Note: the PDK is modified. The flow below ran on IHP SG13G2 with a modified .lib file, in which the cells' delays, pin capacitances and power were randomly rescaled. The results are therefore not those of the original IHP SG13G2. The other PDK files (.lef, .gds, wire RC) are unchanged.

## config.mk

```make
export PLATFORM = ihp-sg13g2
export DESIGN_NAME = cmd_issue_stage_5b
export DESIGN_NICKNAME = d
export VERILOG_FILES = /design/src/rtl/cmd_issue_stage_5b.sv
export SDC_FILE = /design/constraint.sdc
export NUM_CORES = 1
export LEC_CHECK = 0
export ABC_CLOCK_PERIOD_IN_PS = 1800
export BUFFER_PORTS_ARGS = -buffer_cell sg13g2_buf_2
export CORE_MARGIN = 20
export CORE_UTILIZATION = 48
export DETAILED_ROUTE_END_ITERATION = 16
export HOLD_SLACK_MARGIN = 0.08
export LIB_FILES = /design/modified/sg13g2_stdcell_typ_1p20V_25C.lib
export PLACE_DENSITY = 0.81
export SKIP_CTS_REPAIR_TIMING = 1
export SLEW_MARGIN = 25
export SYNTH_ARGS = -nofsm -noshare
export SYNTH_HDL_FRONTEND = slang
export SYNTH_SLANG_ARGS = --single-unit
```

## constraint.sdc

```tcl
create_clock -name clk -period 1.8 [get_ports clk]
set_clock_uncertainty 0.2 [all_clocks]
set_input_delay 0 -clock clk [delete_from_list [all_inputs] [get_ports clk]]
set_output_delay 0 -clock clk [all_outputs]
set_load 0.005 [all_outputs]
```

## src/rtl/cmd_issue_stage_5b.sv

```systemverilog
// Command issue stage: captures a one-hot grant from the look-ahead priority encoder,
// presents the payload on a valid/ready bus, acks the source queue and enforces an idle gap.
module cmd_issue_stage_5b #(
  parameter int CMD_W   = 32,
  parameter int GAP_CYC = 2,
  parameter int CNT_W   = 16
) (
  input  logic               clk,
  input  logic               rst,
  input  logic [4:0]         grant_onehot,
  input  logic [5*CMD_W-1:0] cmd_in,
  output logic               look_ahead,
  output logic               cmd_valid,
  input  logic               cmd_ready,
  output logic [CMD_W-1:0]   cmd_data,
  output logic [2:0]         cmd_src,
  output logic [4:0]         ack_out,
  output logic [CNT_W-1:0]   issue_cnt,
  output logic               onehot_err
);

  typedef enum logic [1:0] {
    IDLE = 2'd0,
    HOLD = 2'd1,
    GAP  = 2'd2
  } state_t;

  // Reload value after a handshake; only used when GAP_CYC is nonzero.
  localparam logic [3:0] GAP_LOAD = (GAP_CYC == 0) ? 4'd0 : 4'(GAP_CYC - 1);

  state_t             state, state_nxt;
  logic [3:0]         gap_cnt;
  logic               grant_single;
  logic               grant_multi;
  logic [2:0]         sel_src;
  logic [CMD_W-1:0]   sel_data;
  logic               handshake;

  assign grant_single = (grant_onehot != 5'd0) &&
                        ((grant_onehot & (grant_onehot - 5'd1)) == 5'd0);
  assign grant_multi  = (grant_onehot != 5'd0) && !grant_single;
  assign handshake    = (state == HOLD) && cmd_ready;

  // NOTE: every signal written in always_comb gets a default first so no latch is inferred.
  always_comb begin
    sel_src  = 3'd0;
    sel_data = '0;
    for (int i = 0; i < 5; i++) begin
      if (grant_onehot[i]) begin
        sel_src  = 3'(i);
        sel_data = cmd_in[i*CMD_W +: CMD_W];
      end
    end
  end

  // NOTE: sequential state uses non-blocking assignments so all registers update together.
  always_ff @(posedge clk or posedge rst) begin
    if (rst) state <= IDLE;
    else     state <= state_nxt;
  end

  always_comb begin
    state_nxt = state;
    case (state)
      IDLE: if (grant_single) state_nxt = HOLD;
      HOLD: if (cmd_ready) state_nxt = (GAP_CYC == 0) ? IDLE : GAP;
      GAP:  if (gap_cnt == 4'd0) state_nxt = IDLE;
      default: state_nxt = IDLE;
    endcase
  end

  // look_ahead depends only on state, keeping the encoder path free of combinational loops.
  always_comb begin
    look_ahead = (state == IDLE);
    cmd_valid  = (state == HOLD);
  end

  always_ff @(posedge clk or posedge rst) begin
    if (rst) begin
      cmd_data   <= '0;
      cmd_src    <= 3'd0;
      ack_out    <= 5'd0;
      issue_cnt  <= '0;
      onehot_err <= 1'b0;
      gap_cnt    <= 4'd0;
    end else begin
      ack_out <= 5'd0;
      case (state)
        IDLE: begin
          if (grant_single) begin
            cmd_data <= sel_data;
            cmd_src  <= sel_src;
            ack_out  <= grant_onehot;
          end else if (grant_multi) begin
            onehot_err <= 1'b1;
          end
        end
        HOLD: begin
          if (handshake) begin
            issue_cnt <= issue_cnt + 1'b1;
            gap_cnt   <= GAP_LOAD;
          end
        end
        GAP: begin
          if (gap_cnt != 4'd0) gap_cnt <= gap_cnt - 4'd1;
        end
        default: ;
      endcase
    end
  end

endmodule

```

## ihp-sg13g2_excerpts/config.mk

```make
# Some lines of ihp-sg13g2/config.mk
# A value set with ?= is a default, which the design's own settings replace.
export DONT_USE_CELLS += \
sg13g2_lgcp_1 \
sg13g2_sighold \
sg13g2_slgcp_1 \
sg13g2_dfrbp_2
export MIN_ROUTING_LAYER    ?= Metal2
export MAX_ROUTING_LAYER    ?= Metal5
```

## ihp-sg13g2_excerpts/tech.lef

```lef
# Some lines of ihp-sg13g2/lef/sg13g2_tech.lef
LAYER Metal2
  TYPE ROUTING ;
  DIRECTION VERTICAL ;
  PITCH 0.48 ;
  WIDTH 0.20 ;
END Metal2
LAYER Metal3
  TYPE ROUTING ;
  DIRECTION HORIZONTAL ;
  PITCH 0.42 ;
  WIDTH 0.20 ;
END Metal3
LAYER Metal4
  TYPE ROUTING ;
  DIRECTION VERTICAL ;
  PITCH 0.48 ;
  WIDTH 0.20 ;
END Metal4
LAYER Metal5
  TYPE ROUTING ;
  DIRECTION HORIZONTAL ;
  PITCH 0.42 ;
  WIDTH 0.20 ;
END Metal5
# Some lines of ihp-sg13g2/lef/sg13g2_stdcell.lef
SITE CoreSite
  CLASS CORE ;
  SIZE 0.48 BY 3.78 ;
END CoreSite
```

## ihp-sg13g2_excerpts/setRC.tcl

```tcl
# Some lines of ihp-sg13g2/setRC.tcl
# kohm/um and pF/um, for estimates until the routed wires are extracted.
set_layer_rc -layer Metal2 -resistance 2.53519E-03 -capacitance 1.69121E-04
set_layer_rc -layer Metal3 -resistance 1.54329E-03 -capacitance 1.82832E-04
set_layer_rc -layer Metal4 -resistance 6.31424E-04 -capacitance 1.66454E-04
set_layer_rc -layer Metal5 -resistance 6.84051E-04 -capacitance 8.57431E-05
set_wire_rc -signal -resistance 2.07259E-03 -capacitance 1.73072E-04
set_wire_rc -clock -resistance 2.48603E-03 -capacitance 1.44812E-04
```

## ihp-sg13g2_excerpts/modified/cells.lib

```liberty
/* Modified .lib (not the original IHP SG13G2 values) */
/* An excerpt, not the whole library; the values are the modified ones that the flow read. Cells:
   for some kinds of gate, the type with the most instances after synthesis of run 1. It also covers
   part of the worst setup path after synthesis of run 1. Some of that path's arcs have their delay
   table, with only the index points near the path's slews and loads. Where several tables fit an
   arc's edges, the slowest sets its delay; tables that set no delay on this path are left out.
   Further tables are examples, with their first few index points only. Everything else is left out.
   */
/* /design/modified/sg13g2_stdcell_typ_1p20V_25C.lib (modified) */
library (sg13g2_stdcell_typ_1p20V_25C) {
  delay_model : table_lookup;
  capacitive_load_unit (1,pf);
  leakage_power_unit : "1pW";
  time_unit : "1ns";
  voltage_unit : "1V";
  input_threshold_pct_fall : 50;
  input_threshold_pct_rise : 50;
  nom_voltage : 1.2;
  output_threshold_pct_fall : 50;
  output_threshold_pct_rise : 50;
  slew_lower_threshold_pct_fall : 20;
  slew_lower_threshold_pct_rise : 20;
  slew_upper_threshold_pct_fall : 80;
  slew_upper_threshold_pct_rise : 80;
  power_lut_template (POWER_7x7ds1) {
    variable_1 : input_transition_time;
    variable_2 : total_output_net_capacitance;
  }
  lu_table_template (TIMING_DELAY_7x7ds1) {
    variable_1 : input_net_transition;
    variable_2 : total_output_net_capacitance;
  }
  power_lut_template (passive_POWER_7x1ds1) {
    variable_1 : input_transition_time;
  }
  cell (sg13g2_a21oi_1) {
    area : 9.072;
    cell_leakage_power : 154.544;
    pin (Y) {
      direction : "output";
      function : "!((A1*A2)+B1)";
    }
    pin (A1) {
      direction : "input";
      capacitance : 0.00250155;
    }
    pin (A2) {
      direction : "input";
      capacitance : 0.00253108;
    }
    pin (B1) {
      direction : "input";
      capacitance : 0.00238898;
    }
  }
  cell (sg13g2_a221oi_1) {
    area : 14.5152;
    pin (Y) {
      direction : "output";
      function : "!((A1*A2)+(B1*B2)+C1)";
      timing () {
        related_pin : "A2";
        timing_sense : negative_unate;
        timing_type : combinational;
        when : "(A1 * !B1 * !B2 * !C1)";
        cell_fall (TIMING_DELAY_7x7ds1) {
          index_1 ("0.0186, 0.0966, 0.174");
          index_2 ("0.001, 0.0234, 0.039");
          values ( \
            "0.0480263, 0.135124, 0.192134", \
            "0.0769023, 0.167615, 0.224843", \
            "0.0975044, 0.196685, 0.25559" \
          );
        }
      }
    }
    pin (A1) {
      direction : "input";
      capacitance : 0.00246224;
    }
    pin (A2) {
      direction : "input";
      capacitance : 0.00249205;
    }
    pin (B1) {
      direction : "input";
      capacitance : 0.00242736;
    }
    pin (B2) {
      direction : "input";
      capacitance : 0.00250709;
    }
    pin (C1) {
      direction : "input";
      capacitance : 0.0023704;
    }
  }
  cell (sg13g2_and2_1) {
    area : 9.072;
    cell_leakage_power : 238.065;
    pin (X) {
      direction : "output";
      function : "(A*B)";
    }
    pin (A) {
      direction : "input";
      capacitance : 0.00211032;
    }
    pin (B) {
      direction : "input";
      capacitance : 0.00210498;
    }
  }
  cell (sg13g2_and4_1) {
    area : 14.5152;
    pin (X) {
      direction : "output";
      function : "(A*B*C*D)";
      timing () {
        related_pin : "C";
        timing_sense : positive_unate;
        timing_type : combinational;
        cell_rise (TIMING_DELAY_7x7ds1) {
          index_1 ("0.0186, 0.0966");
          index_2 ("0.001, 0.0234, 0.039");
          values ( \
            "0.225224, 0.363361, 0.43826", \
            "0.272215, 0.410832, 0.48626" \
          );
        }
      }
    }
    pin (A) {
      direction : "input";
      capacitance : 0.00196691;
    }
    pin (B) {
      direction : "input";
      capacitance : 0.00207151;
    }
    pin (C) {
      direction : "input";
      capacitance : 0.00206769;
    }
    pin (D) {
      direction : "input";
      capacitance : 0.00207429;
    }
  }
  cell (sg13g2_buf_1) {
    area : 7.2576;
    cell_leakage_power : 221.737;
    pin (X) {
      direction : "output";
      function : "A";
    }
    pin (A) {
      direction : "input";
      capacitance : 0.00203705;
    }
  }
  cell (sg13g2_buf_8) {
    area : 23.5872;
    pin (X) {
      direction : "output";
      function : "A";
      timing () {
        related_pin : "A";
        timing_sense : positive_unate;
        timing_type : combinational;
        cell_fall (TIMING_DELAY_7x7ds1) {
          index_1 ("0.0186, 0.0966");
          index_2 ("0.001, 0.1872");
          values ( \
            "0.0857355, 0.174874", \
            "0.136269, 0.227053" \
          );
        }
      }
    }
    pin (A) {
      direction : "input";
      capacitance : 0.0077092;
    }
  }
  cell (sg13g2_dfrbpq_1) {
    area : 48.9888;
    cell_leakage_power : 924.034;
    pin (Q) {
      direction : "output";
      function : "IQ";
      timing () {
        related_pin : "CLK";
        timing_sense : non_unate;
        timing_type : rising_edge;
        cell_fall (TIMING_DELAY_7x7ds1) {
          index_1 ("0.0186, 0.0966");
          index_2 ("0.001, 0.0234");
          values ( \
            "0.168171, 0.227939", \
            "0.209164, 0.26907" \
          );
        }
      }
    }
    pin (CLK) {
      direction : "input";
      capacitance : 0.00279738;
      internal_power () {
        rise_power (passive_POWER_7x1ds1) {
          index_1 ("0.0186, 0.0966");
          values ( \
            "0.0104945, 0.0101275" \
          );
        }
      }
    }
    pin (D) {
      direction : "input";
      capacitance : 0.00143382;
    }
    pin (RESET_B) {
      direction : "input";
      capacitance : 0.00513753;
    }
    ff (IQ,IQN) {
      clear : "RESET_B'";
      clocked_on : "CLK";
      next_state : "D";
    }
  }
  cell (sg13g2_inv_1) {
    area : 5.4432;
    cell_leakage_power : 68.0435;
    pin (Y) {
      direction : "output";
      function : "!(A)";
      internal_power () {
        related_pin : "A";
        rise_power (POWER_7x7ds1) {
          index_1 ("0.0186, 0.0966, 0.174");
          index_2 ("0.001, 0.0234, 0.039");
          values ( \
            "0.000941389, 0.00121057, 0.00120687", \
            "0.00094111, 0.00106073, 0.00110826", \
            "0.00105487, 0.00102619, 0.00105491" \
          );
        }
      }
    }
    pin (A) {
      direction : "input";
      capacitance : 0.00312552;
    }
  }
  cell (sg13g2_inv_4) {
    area : 10.8864;
    pin (Y) {
      direction : "output";
      function : "!(A)";
      timing () {
        related_pin : "A";
        timing_sense : negative_unate;
        timing_type : combinational;
        cell_rise (TIMING_DELAY_7x7ds1) {
          index_1 ("0.0186, 0.0966");
          index_2 ("0.001, 0.0936");
          values ( \
            "0.0165429, 0.0835655", \
            "0.0307553, 0.125556" \
          );
        }
      }
    }
    pin (A) {
      direction : "input";
      capacitance : 0.012231;
    }
  }
  cell (sg13g2_mux2_1) {
    area : 18.144;
    cell_leakage_power : 344.875;
    pin (X) {
      direction : "output";
      function : "(!S*A0)+(S*A1)";
      timing () {
        related_pin : "S";
        timing_sense : negative_unate;
        timing_type : combinational;
        when : "(A0 * !A1)";
        cell_rise (TIMING_DELAY_7x7ds1) {
          index_1 ("0.0186, 0.0966");
          index_2 ("0.001, 0.0234, 0.039");
          values ( \
            "0.160631, 0.256878, 0.317597", \
            "0.20692, 0.303311, 0.364049" \
          );
        }
      }
      internal_power () {
        related_pin : "S";
        rise_power (POWER_7x7ds1) {
          index_1 ("0.0186, 0.0966");
          index_2 ("0.001, 0.0234, 0.039");
          values ( \
            "0.00635374, 0.00662016, 0.00663941", \
            "0.0062898, 0.00654271, 0.00658359" \
          );
        }
      }
    }
    pin (A0) {
      direction : "input";
      capacitance : 0.00244688;
    }
    pin (A1) {
      direction : "input";
      capacitance : 0.00253846;
    }
    pin (S) {
      direction : "input";
      capacitance : 0.00444427;
    }
  }
  cell (sg13g2_nand2_1) {
    area : 7.2576;
    cell_leakage_power : 182.803;
    pin (Y) {
      direction : "output";
      function : "!(A*B)";
      timing () {
        related_pin : "A";
        timing_sense : negative_unate;
        timing_type : combinational;
        cell_rise (TIMING_DELAY_7x7ds1) {
          index_1 ("0.0186, 0.0966");
          index_2 ("0.001, 0.0234, 0.039");
          values ( \
            "0.0368032, 0.140714, 0.210756", \
            "0.0708031, 0.209811, 0.282351" \
          );
        }
      }
    }
    pin (A) {
      direction : "input";
      capacitance : 0.00225103;
    }
    pin (B) {
      direction : "input";
      capacitance : 0.00232293;
    }
  }
  cell (sg13g2_nor2b_1) {
    area : 9.072;
    cell_leakage_power : 147.192;
    pin (Y) {
      direction : "output";
      function : "!(A+!B_N)";
      timing () {
        related_pin : "A";
        timing_sense : negative_unate;
        timing_type : combinational;
        cell_rise (TIMING_DELAY_7x7ds1) {
          index_1 ("0.0186, 0.0966, 0.174");
          index_2 ("0.001, 0.0234");
          values ( \
            "0.0370881, 0.176492", \
            "0.0611668, 0.213528", \
            "0.0741471, 0.248642" \
          );
        }
      }
    }
    pin (A) {
      direction : "input";
      capacitance : 0.00350818;
    }
    pin (B_N) {
      direction : "input";
      capacitance : 0.00271912;
    }
  }
  cell (sg13g2_o21ai_1) {
    area : 9.072;
    cell_leakage_power : 151.968;
    pin (Y) {
      direction : "output";
      function : "!((A1+A2)*B1)";
      timing () {
        related_pin : "A1";
        timing_sense : negative_unate;
        timing_type : combinational;
        cell_rise (TIMING_DELAY_7x7ds1) {
          index_1 ("0.0186, 0.0966");
          index_2 ("0.001, 0.0234");
          values ( \
            "0.090236, 0.301896", \
            "0.12872, 0.345643" \
          );
        }
      }
    }
    pin (A1) {
      direction : "input";
      capacitance : 0.00306811;
    }
    pin (A2) {
      direction : "input";
      capacitance : 0.00303995;
    }
    pin (B1) {
      direction : "input";
      capacitance : 0.00292076;
    }
  }
  cell (sg13g2_or2_2) {
    area : 10.8864;
    pin (X) {
      direction : "output";
      function : "(A+B)";
      timing () {
        related_pin : "A";
        timing_sense : positive_unate;
        timing_type : combinational;
        cell_fall (TIMING_DELAY_7x7ds1) {
          index_1 ("0.0186, 0.0966");
          index_2 ("0.001, 0.0468");
          values ( \
            "0.124186, 0.204989", \
            "0.155762, 0.237102" \
          );
        }
      }
    }
    pin (A) {
      direction : "input";
      capacitance : 0.00279994;
    }
    pin (B) {
      direction : "input";
      capacitance : 0.00260334;
    }
  }
  cell (sg13g2_or4_1) {
    area : 14.5152;
    cell_leakage_power : 254.423;
    pin (X) {
      direction : "output";
      function : "(A+B+C+D)";
    }
    pin (A) {
      direction : "input";
      capacitance : 0.00295015;
    }
    pin (B) {
      direction : "input";
      capacitance : 0.00284675;
    }
    pin (C) {
      direction : "input";
      capacitance : 0.0028094;
    }
    pin (D) {
      direction : "input";
      capacitance : 0.00271581;
    }
  }
  cell (sg13g2_xnor2_1) {
    area : 14.5152;
    cell_leakage_power : 428.487;
    pin (Y) {
      direction : "output";
      function : "!(A^B)";
      timing () {
        related_pin : "A";
        timing_sense : non_unate;
        timing_type : combinational;
        cell_rise (TIMING_DELAY_7x7ds1) {
          index_1 ("0.0186, 0.0966");
          index_2 ("0.001, 0.0234");
          values ( \
            "0.0571159, 0.195736", \
            "0.0860347, 0.229512" \
          );
        }
      }
    }
    pin (A) {
      direction : "input";
      capacitance : 0.00584666;
    }
    pin (B) {
      direction : "input";
      capacitance : 0.00529184;
    }
  }
}
```

Results with the modified .lib:
Cells and area after synthesis of run 1, for the excerpt's cell types
- cells by type (library cell ; count ; area of all instances (um2)):
    inv_1 ; 73 ; 397.4
    dfrbpq_1 ; 63 ; 3086.3
    o21ai_1 ; 42 ; 381.0
    a21oi_1 ; 38 ; 344.7
    mux2_1 ; 35 ; 635.0
    nor2b_1 ; 35 ; 317.5
    a221oi_1 ; 33 ; 479.0
    and2_1 ; 33 ; 299.4
    buf_1 ; 21 ; 152.4
    xnor2_1 ; 11 ; 159.7
    nand2_1 ; 8 ; 58.1
    buf_8 ; 6 ; 141.5
    and4_1 ; 3 ; 43.5
    inv_4 ; 2 ; 21.8
    or4_1 ; 1 ; 14.5
    or2_2 ; 1 ; 10.9
    types not in the excerpt (18) ; 88 ; 1110.4
    all cells ; 493 ; 7653.1

Cell delays on the worst setup path before layout of run 1
Ideal clock, no wire load.
- path type: reg-to-reg
- clock arrival at the launching flip-flop: 0.0000 ns
- arcs (library cell ; timing arc ; transitions ; slew at the input (ns) ; fanout ; load capacitance (pF) ; cell delay (ns)):
    dfrbpq_1 ; CLK to Q ; rise to fall ; 0.0000 ; 1 ; 0.0076 ; 0.1759
    buf_8 ; A to X ; fall to fall ; 0.0364 ; 7 ; 0.0169 ; 0.1049
    or2_2 ; A to X ; fall to fall ; 0.0307 ; 3 ; 0.0187 ; 0.1603
    inv_4 ; A to Y ; fall to rise ; 0.0581 ; 4 ; 0.0122 ; 0.0336
    and4_1 ; C to X ; rise to rise ; 0.0269 ; 1 ; 0.0025 ; 0.2397
    a221oi_1 ; A2 to Y ; rise to fall ; 0.0617 ; 1 ; 0.0076 ; 0.0901
    buf_8 ; A to X ; fall to fall ; 0.0811 ; 4 ; 0.0604 ; 0.1551
    buf_16 ; A to X ; fall to fall ; 0.0538 ; 10 ; 0.0440 ; 0.1191
    mux2_1 ; S to X ; fall to rise ; 0.0344 ; 1 ; 0.0014 ; 0.1718
- arrival time: 1.2505 ns
- required time: 1.4676 ns
- path slack: 0.2171 ns

Results with the modified .lib:
==> results of run 1 <==
## Yosys cell counts (3+ instances only)
| cell | n | area share, % |
|---|---|---|
| and4_1 | 3 | 0.57 |
| xnor2_1 | 11 | 2.1 |
| nor2_1 | 9 | 0.85 |
| a21oi_1 | 38 | 4.5 |
| nand2b_1 | 3 | 0.36 |
| and2_1 | 33 | 3.9 |
| xor2_1 | 5 | 0.95 |
| buf_16 | 4 | 2.4 |
| inv_1 | 73 | 5.2 |
| a21o_1 | 31 | 5.1 |
| dfrbpq_1 | 63 | 40 |
| nor2b_1 | 35 | 4.1 |
| o21ai_1 | 42 | 5.0 |
| nor3_1 | 5 | 0.59 |
| nand3_1 | 5 | 0.59 |
| buf_8 | 6 | 1.8 |
| nand4_1 | 4 | 0.57 |
| nand2_1 | 8 | 0.76 |
| a221oi_1 | 33 | 6.3 |
| mux2_1 | 35 | 8.3 |
| buf_2 | 10 | 1.2 |
| buf_1 | 21 | 2.0 |
## worst register-to-register path: cells and delay by family (launching register included)
family | cells | stage delay (ns)
flops | 1 | 0.22
compound gates | 1 | 0.26
mux | 1 | 0.26
buf+inv | 3 | 0.44
simple gates | 2 | 0.27
## flip-flops by register name (all words and copies together), names as in the netlist
register,cells
cmd_data,32
issue_cnt,16
ack_out,5
gap_cnt,4
cmd_src,3
state,2
onehot_err,1
## power by group through the flow
stage / sequential (mW) / clock (mW) / combinational, mW
CTS: 2.61 / 0.938 / 1.10
finish: 2.62 / 0.935 / 1.34
detailed placement: 2.63 / 0 / 1.10
global route: 2.65 / 1.00 / 1.45
floorplan: 2.58 / 0 / 0.592
global placement: 2.62 / 0 / 1.07
## worst max path at each step
stage,startpoint,endpoint,slack [ns]
finish,grant_onehot[0],cmd_data[29]$_DFFE_PP0P_,-0.13
global route,grant_onehot[0],cmd_data[29]$_DFFE_PP0P_,-0.16
CTS,state[1]$_DFFE_PP0P_,cmd_data[4]$_DFFE_PP0P_,0.01
detailed placement,state[1]$_DFFE_PP0P_,cmd_data[4]$_DFFE_PP0P_,0.03
global placement,state[1]$_DFFE_PP0P_,cmd_data[1]$_DFFE_PP0P_,0.10
floorplan,state[1]$_DFFE_PP0P_,cmd_data[0]$_DFFE_PP0P_,0.22
## area by class of cell
| cell class | count | area, um^2 | area share, % |
|---|---|---|---|
| Clock buffer | 17 | 392 | 3.11 |
| Clock inverter | 1 | 5.44 | 0.0432 |
| Inverter | 75 | 419 | 3.33 |
| Multi-Input combinational cell | 314 | 3580 | 28.4 |
| Sequential cell | 63 | 3090 | 24.5 |
| Timing Repair Buffer | 443 | 5110 | 40.6 |
## logic make-up (layout without fill, tap and decap cells)
kind of cell | Yosys count | in the layout | share of synthesized area, %
mux | 35 | 35 | 8.30
buf+inv | 116 | 536 | 12.9
flops | 63 | 63 | 40.3
compound gates | 145 | 145 | 21.0
xor+xnor | 16 | 16 | 3.03
simple gates | 118 | 118 | 14.4
## cell usage in the layout (no fill, tap or decap), types with 5 or more instances in the layout
cell / netlist / layout
dlygate4sd3_1: 0 / 153
nand2_1: 8 / 8
mux2_1: 35 / 35
a21oi_1: 38 / 38
xnor2_1: 11 / 11
a221oi_1: 33 / 33
buf_2: 10 / 231
nor2b_1: 35 / 35
and2_1: 33 / 33
nand3_1: 5 / 5
dfrbpq_1: 63 / 63
nor3_1: 5 / 5
buf_8: 6 / 21
nor2_1: 9 / 9
xor2_1: 5 / 5
inv_1: 73 / 74
o21ai_1: 42 / 42
buf_1: 21 / 53
a21o_1: 31 / 31
## routing by layer
layer | track usage (%) | vias up
Metal1 | - | 2565
Metal2 | 27.9 | 2696
Metal3 | 14.9 | 588
Metal4 | 0.227 | 8
Metal5 | 0 | -
==> results_dict.tcl, run 1 <==
set metrics [dict create \
    top_layer "Metal5" \
    die_area_um2 27600 \
    clock_power_share_pct 19.1 \
    period_share_pct 107 \
    dp_cells 740 \
    dr.pass1.iters 5 \
    ys_warn_count 1 \
    grt_pass1_vias 4504 \
    place_area_um2 9680 \
    timing.fmax_mhz 519 \
    hold_class "in -> reg" \
    setup_viol 4 \
    wl_metal2_mm 15.2 \
    power_density_nw_per_um2 389 \
    cp-end-kind "register" \
    layout.cells.non_filler 913 \
    hold_violations 19 \
    syn_area_per_cell_um2 15.5 \
    final.min_clock_period_ns 1.93 \
    syn_to_final_growth_pct 64.6 \
    startpoint_type "primary input" \
    combPwrFrac_pct 27.4 \
    arrival_ns 2.04 \
    status "finished, violations left" \
    p_seq_share_pct 53.5 \
    layout-drive-gt1-share_pct 28.7 \
    utilization_pct 82.8 \
    core_um2 15200 \
    stdcell_area_um2 12600 \
    setup-tns-final_ns -0.277 \
    cp_common_cell "dlygate4sd3_1" \
    die_w_um 166 \
    avgRoutedWirePerCell_um 33.4 \
    antenna_found_initial 0 \
    tap_cells 0 \
    slowest_delay_ns 0.59 \
    netSwitchingFraction_pct 25.0 \
    final_max_slew_viol_count 0 \
    io_buffers 226 \
    syn_nets 661 \
    critical_path_peak_fanout 7 \
    worst_slew_pin_slew_ns 0.311 \
    wl_metal4_mm 4.97 \
    drv_fanout 1 \
    netlist_area_um2 7650 \
    wl_metal3_mm 10.3 \
    drv_cap 0 \
    insertion_delay_ns 0.45 \
    grt_overflow_total 0 \
    clk_pin_slew_worst_paths_ns 0.04 \
    hold_ws_ns -0.135 \
    crit_family "buffers and inverters" \
    min_from "cmd_in[15]" \
    critPathBufInv 4 \
    ys.flop_type "dfrbpq_1" \
    viasPerCell 6.42 \
    syn_inst 493 \
    crit_cells 8 \
    cts_made_buffers 17 \
    h-tree-depth 4 \
    antenna_cells 0 \
    clkSinkCount 63 \
    initial_core_util_pct 50.3 \
    hold_path_depth 5 \
    seq_area_frac_synth_pct 40.3 \
    die_h_um 166 \
    rows 32 \
    grt_max_degree 17 \
    first_iter_violations 757 \
    p_int_mw 3.67 \
    io_pins 227 \
    cts_tree "built" \
    r2r_slack_ns 0.01 \
    grt_use_total_pct 10.4 \
    crit_required_ns 1.91 \
    drc_errors 0 \
    final.setup.worst_slack_ns -0.126 \
    clock_path_buffers 2 \
    r2r_end "cmd_data[2]$_DFFE_PP0P_" \
    antenna_left 0 \
    hold_end "cmd_data[15]$_DFFE_PP0P_" \
    place.gp.congestion 0.609 \
    reg2regPathDepth 7 \
    max-slew-margin-rel_pct 87.6 \
    synth_cell_types 34 \
    dp_hpwl_mm 18.4 \
    vdd_drop_max_uv 15000 \
    power.switching_mw 1.22 \
    worstSetupPathType "in -> reg" \
    worstReg2RegStart "state[1]$_DFFE_PP0P_" \
    drt_wl_total_mm 30.5 \
    slowest_stage "dlygate4sd3_1" \
    num-nets-final 1082 \
    p_leak_nw 494 \
    fill_cells 500 \
    root_buffer "buf_4" \
    total_power_mw 4.89 \
    violations "negative hold slack, max-fanout violations, negative setup slack" \
    grt_pass1_wl_mm 32.3 \
    path_cells "dlygate4sd3_1, buf_2, buf_1, a21oi_1, o21ai_1, dlygate4sd3_1, a21o_1, mux2_1" \
    vias 5857 \
    ys_ff_latch 63 \
    post-place-ws_ns 0.0347 \
]
Note: power is estimated with default switching activity, not from simulation.
==> inputs of run 2 (changes only) <==
--- a/config.mk
+++ b/config.mk
@@ -10,7 +10,7 @@
 export CORE_MARGIN = 20
 export CORE_UTILIZATION = 48
 export DETAILED_ROUTE_END_ITERATION = 16
-export HOLD_SLACK_MARGIN = 0.08
+export HOLD_SLACK_MARGIN = 0.15
 export LIB_FILES = /design/modified/sg13g2_stdcell_typ_1p20V_25C.lib
 export PLACE_DENSITY = 0.81
 export SKIP_CTS_REPAIR_TIMING = 1
Results with the modified .lib:
==> results_dict.tcl, run 2 (synthesis gave the netlist of run 1 again) <==
set metrics [dict create \
    cts_tree "built" \
    io_buffers 226 \
    antenna_cells 0 \
    final_max_slew_viol_count 0 \
    slowest_delay_ns 0.56 \
    insertion_delay_ns 0.45 \
    layout.cells.non_filler 913 \
    path_cells "dlygate4sd3_1, buf_2, buf_1, a21oi_1, o21ai_1, dlygate4sd3_1, a21o_1, mux2_1" \
    grt_pass1_vias 4504 \
    largest_register "cmd_data" \
    dr.pass1.iters 6 \
    period_share_pct 102 \
    grt_pass1_wl_mm 32.3 \
    crit_required_ns 1.91 \
    clkSinkCount 63 \
    hold_path_depth 5 \
    reg_top3 "cmd_data: 32 flops, issue_cnt: 16 flops, ack_out: 5 flops" \
    hold_class "in -> reg" \
    clk_pin_slew_worst_paths_ns 0.05 \
    utilization_pct 82.8 \
    power_density_nw_per_um2 387 \
    timing.fmax_mhz 546 \
    drv_cap 0 \
    final_cell_mix "buf_2 (231), dlygate4sd3_1 (153), inv_1 (74)" \
    num-nets-final 1082 \
    critPathBufInv 4 \
    vias 5744 \
    drc_errors 0 \
    dp_cells 740 \
    worstSetupPathType "in -> reg" \
    clock_path_buffers 2 \
    final.min_clock_period_ns 1.83 \
    crit_family "buffers and inverters" \
    antenna_left 0 \
    total_power_mw 4.87 \
    core_um2 15200 \
    grt_max_degree 17 \
    io_pins 227 \
    layout_commonest_cell "buf_2" \
    avgRoutedWirePerCell_um 32.5 \
    cts_made_buffers 17 \
    die_h_um 166 \
    rows 32 \
    viasPerCell 6.29 \
    violations "negative hold slack, max-fanout violations, negative setup slack" \
    status "finished, violations left" \
    p_leak_nw 498 \
    cp_common_cell "dlygate4sd3_1" \
    place_area_um2 9680 \
    critical_path_peak_fanout 7 \
    max-slew-margin-rel_pct 87.9 \
    final.setup.worst_slack_ns -0.0298 \
    worst_slew_pin_slew_ns 0.304 \
    hold_ws_ns -0.133 \
    setup_viol 3 \
    grt_overflow_total 0 \
    crit_cells 8 \
    syn_to_final_growth_pct 64.6 \
    hold_violations 23 \
    layout-drive-gt1-share_pct 28.7 \
    place.gp.congestion 0.609 \
    drv_fanout 1 \
    die_area_um2 27600 \
    dp_hpwl_mm 18.4 \
    vdd_drop_max_uv 14800 \
    die_w_um 166 \
    cp-end-kind "register" \
    arrival_ns 1.94 \
    first_iter_violations 561 \
    startpoint_type "primary input" \
    grt_use_total_pct 10.4 \
    stdcell_area_um2 12600 \
    drt_wl_total_mm 29.6 \
    antenna_found_initial 0 \
    initial_core_util_pct 50.3 \
    slowest_stage "dlygate4sd3_1" \
    h-tree-depth 4 \
    root_buffer "buf_4" \
    reg2regPathDepth 7 \
    tap_cells 0 \
    largest_reg_flops 32 \
]
[run 2: layout make-up]
type / count / area, um^2
multi-input combinational: 314 / 3580
timing repair buffer: 443 / 5110
clock inverter: 1 / 5.44
sequential: 63 / 3090
clock buffer: 17 / 392
inverter: 75 / 419
fill: 479 / 2620
[run 2: final timing paths]
path | from | end | slack [ns]
max in group asynchronous | rst | cmd_data[21]$_DFFE_PP0P_ | 0.56
min reg2reg | issue_cnt[14]$_DFFE_PP0P_ | issue_cnt[14]$_DFFE_PP0P_ | 0.13
max | grant_onehot[0] | cmd_data[30]$_DFFE_PP0P_ | -0.03
min in group asynchronous | rst | issue_cnt[14]$_DFFE_PP0P_ | 0.28
max reg2reg | state[1]$_DFFE_PP0P_ | cmd_data[2]$_DFFE_PP0P_ | 0.02
min | cmd_in[19] | cmd_data[19]$_DFFE_PP0P_ | -0.13
[run 2: tightest hold or removal path: cells and delay by family]
kind	cells	cell delay [ns]
AO/OA/AOI/OAI	3	0.26
buffers and inverters	1	0.08
multiplexers	1	0.14
[run 2: report_power, final]
part	switching, mW	internal (mW)	total [mW]
clock	0.384	0.541	0.925
sequential	0.210	2.41	2.62
combinational	0.610	0.720	1.33
[run 2: layer usage]
metal	share of wire, %	GRT usage [%]	routed length (um)
Metal5	0.078	0	23
Metal4	13	0.227	3840
Metal2	53	27.9	15600
Metal3	34	14.9	10200
[run 2: stage by stage]
stage	TNS, ns	setup slack, ns
after detailed placement	0	0.0347
after global placement	0	0.105
final	-0.0462	-0.0298
after global routing	-0.280	-0.0429
after floorplan	0	0.217
after CTS	0	0.0141
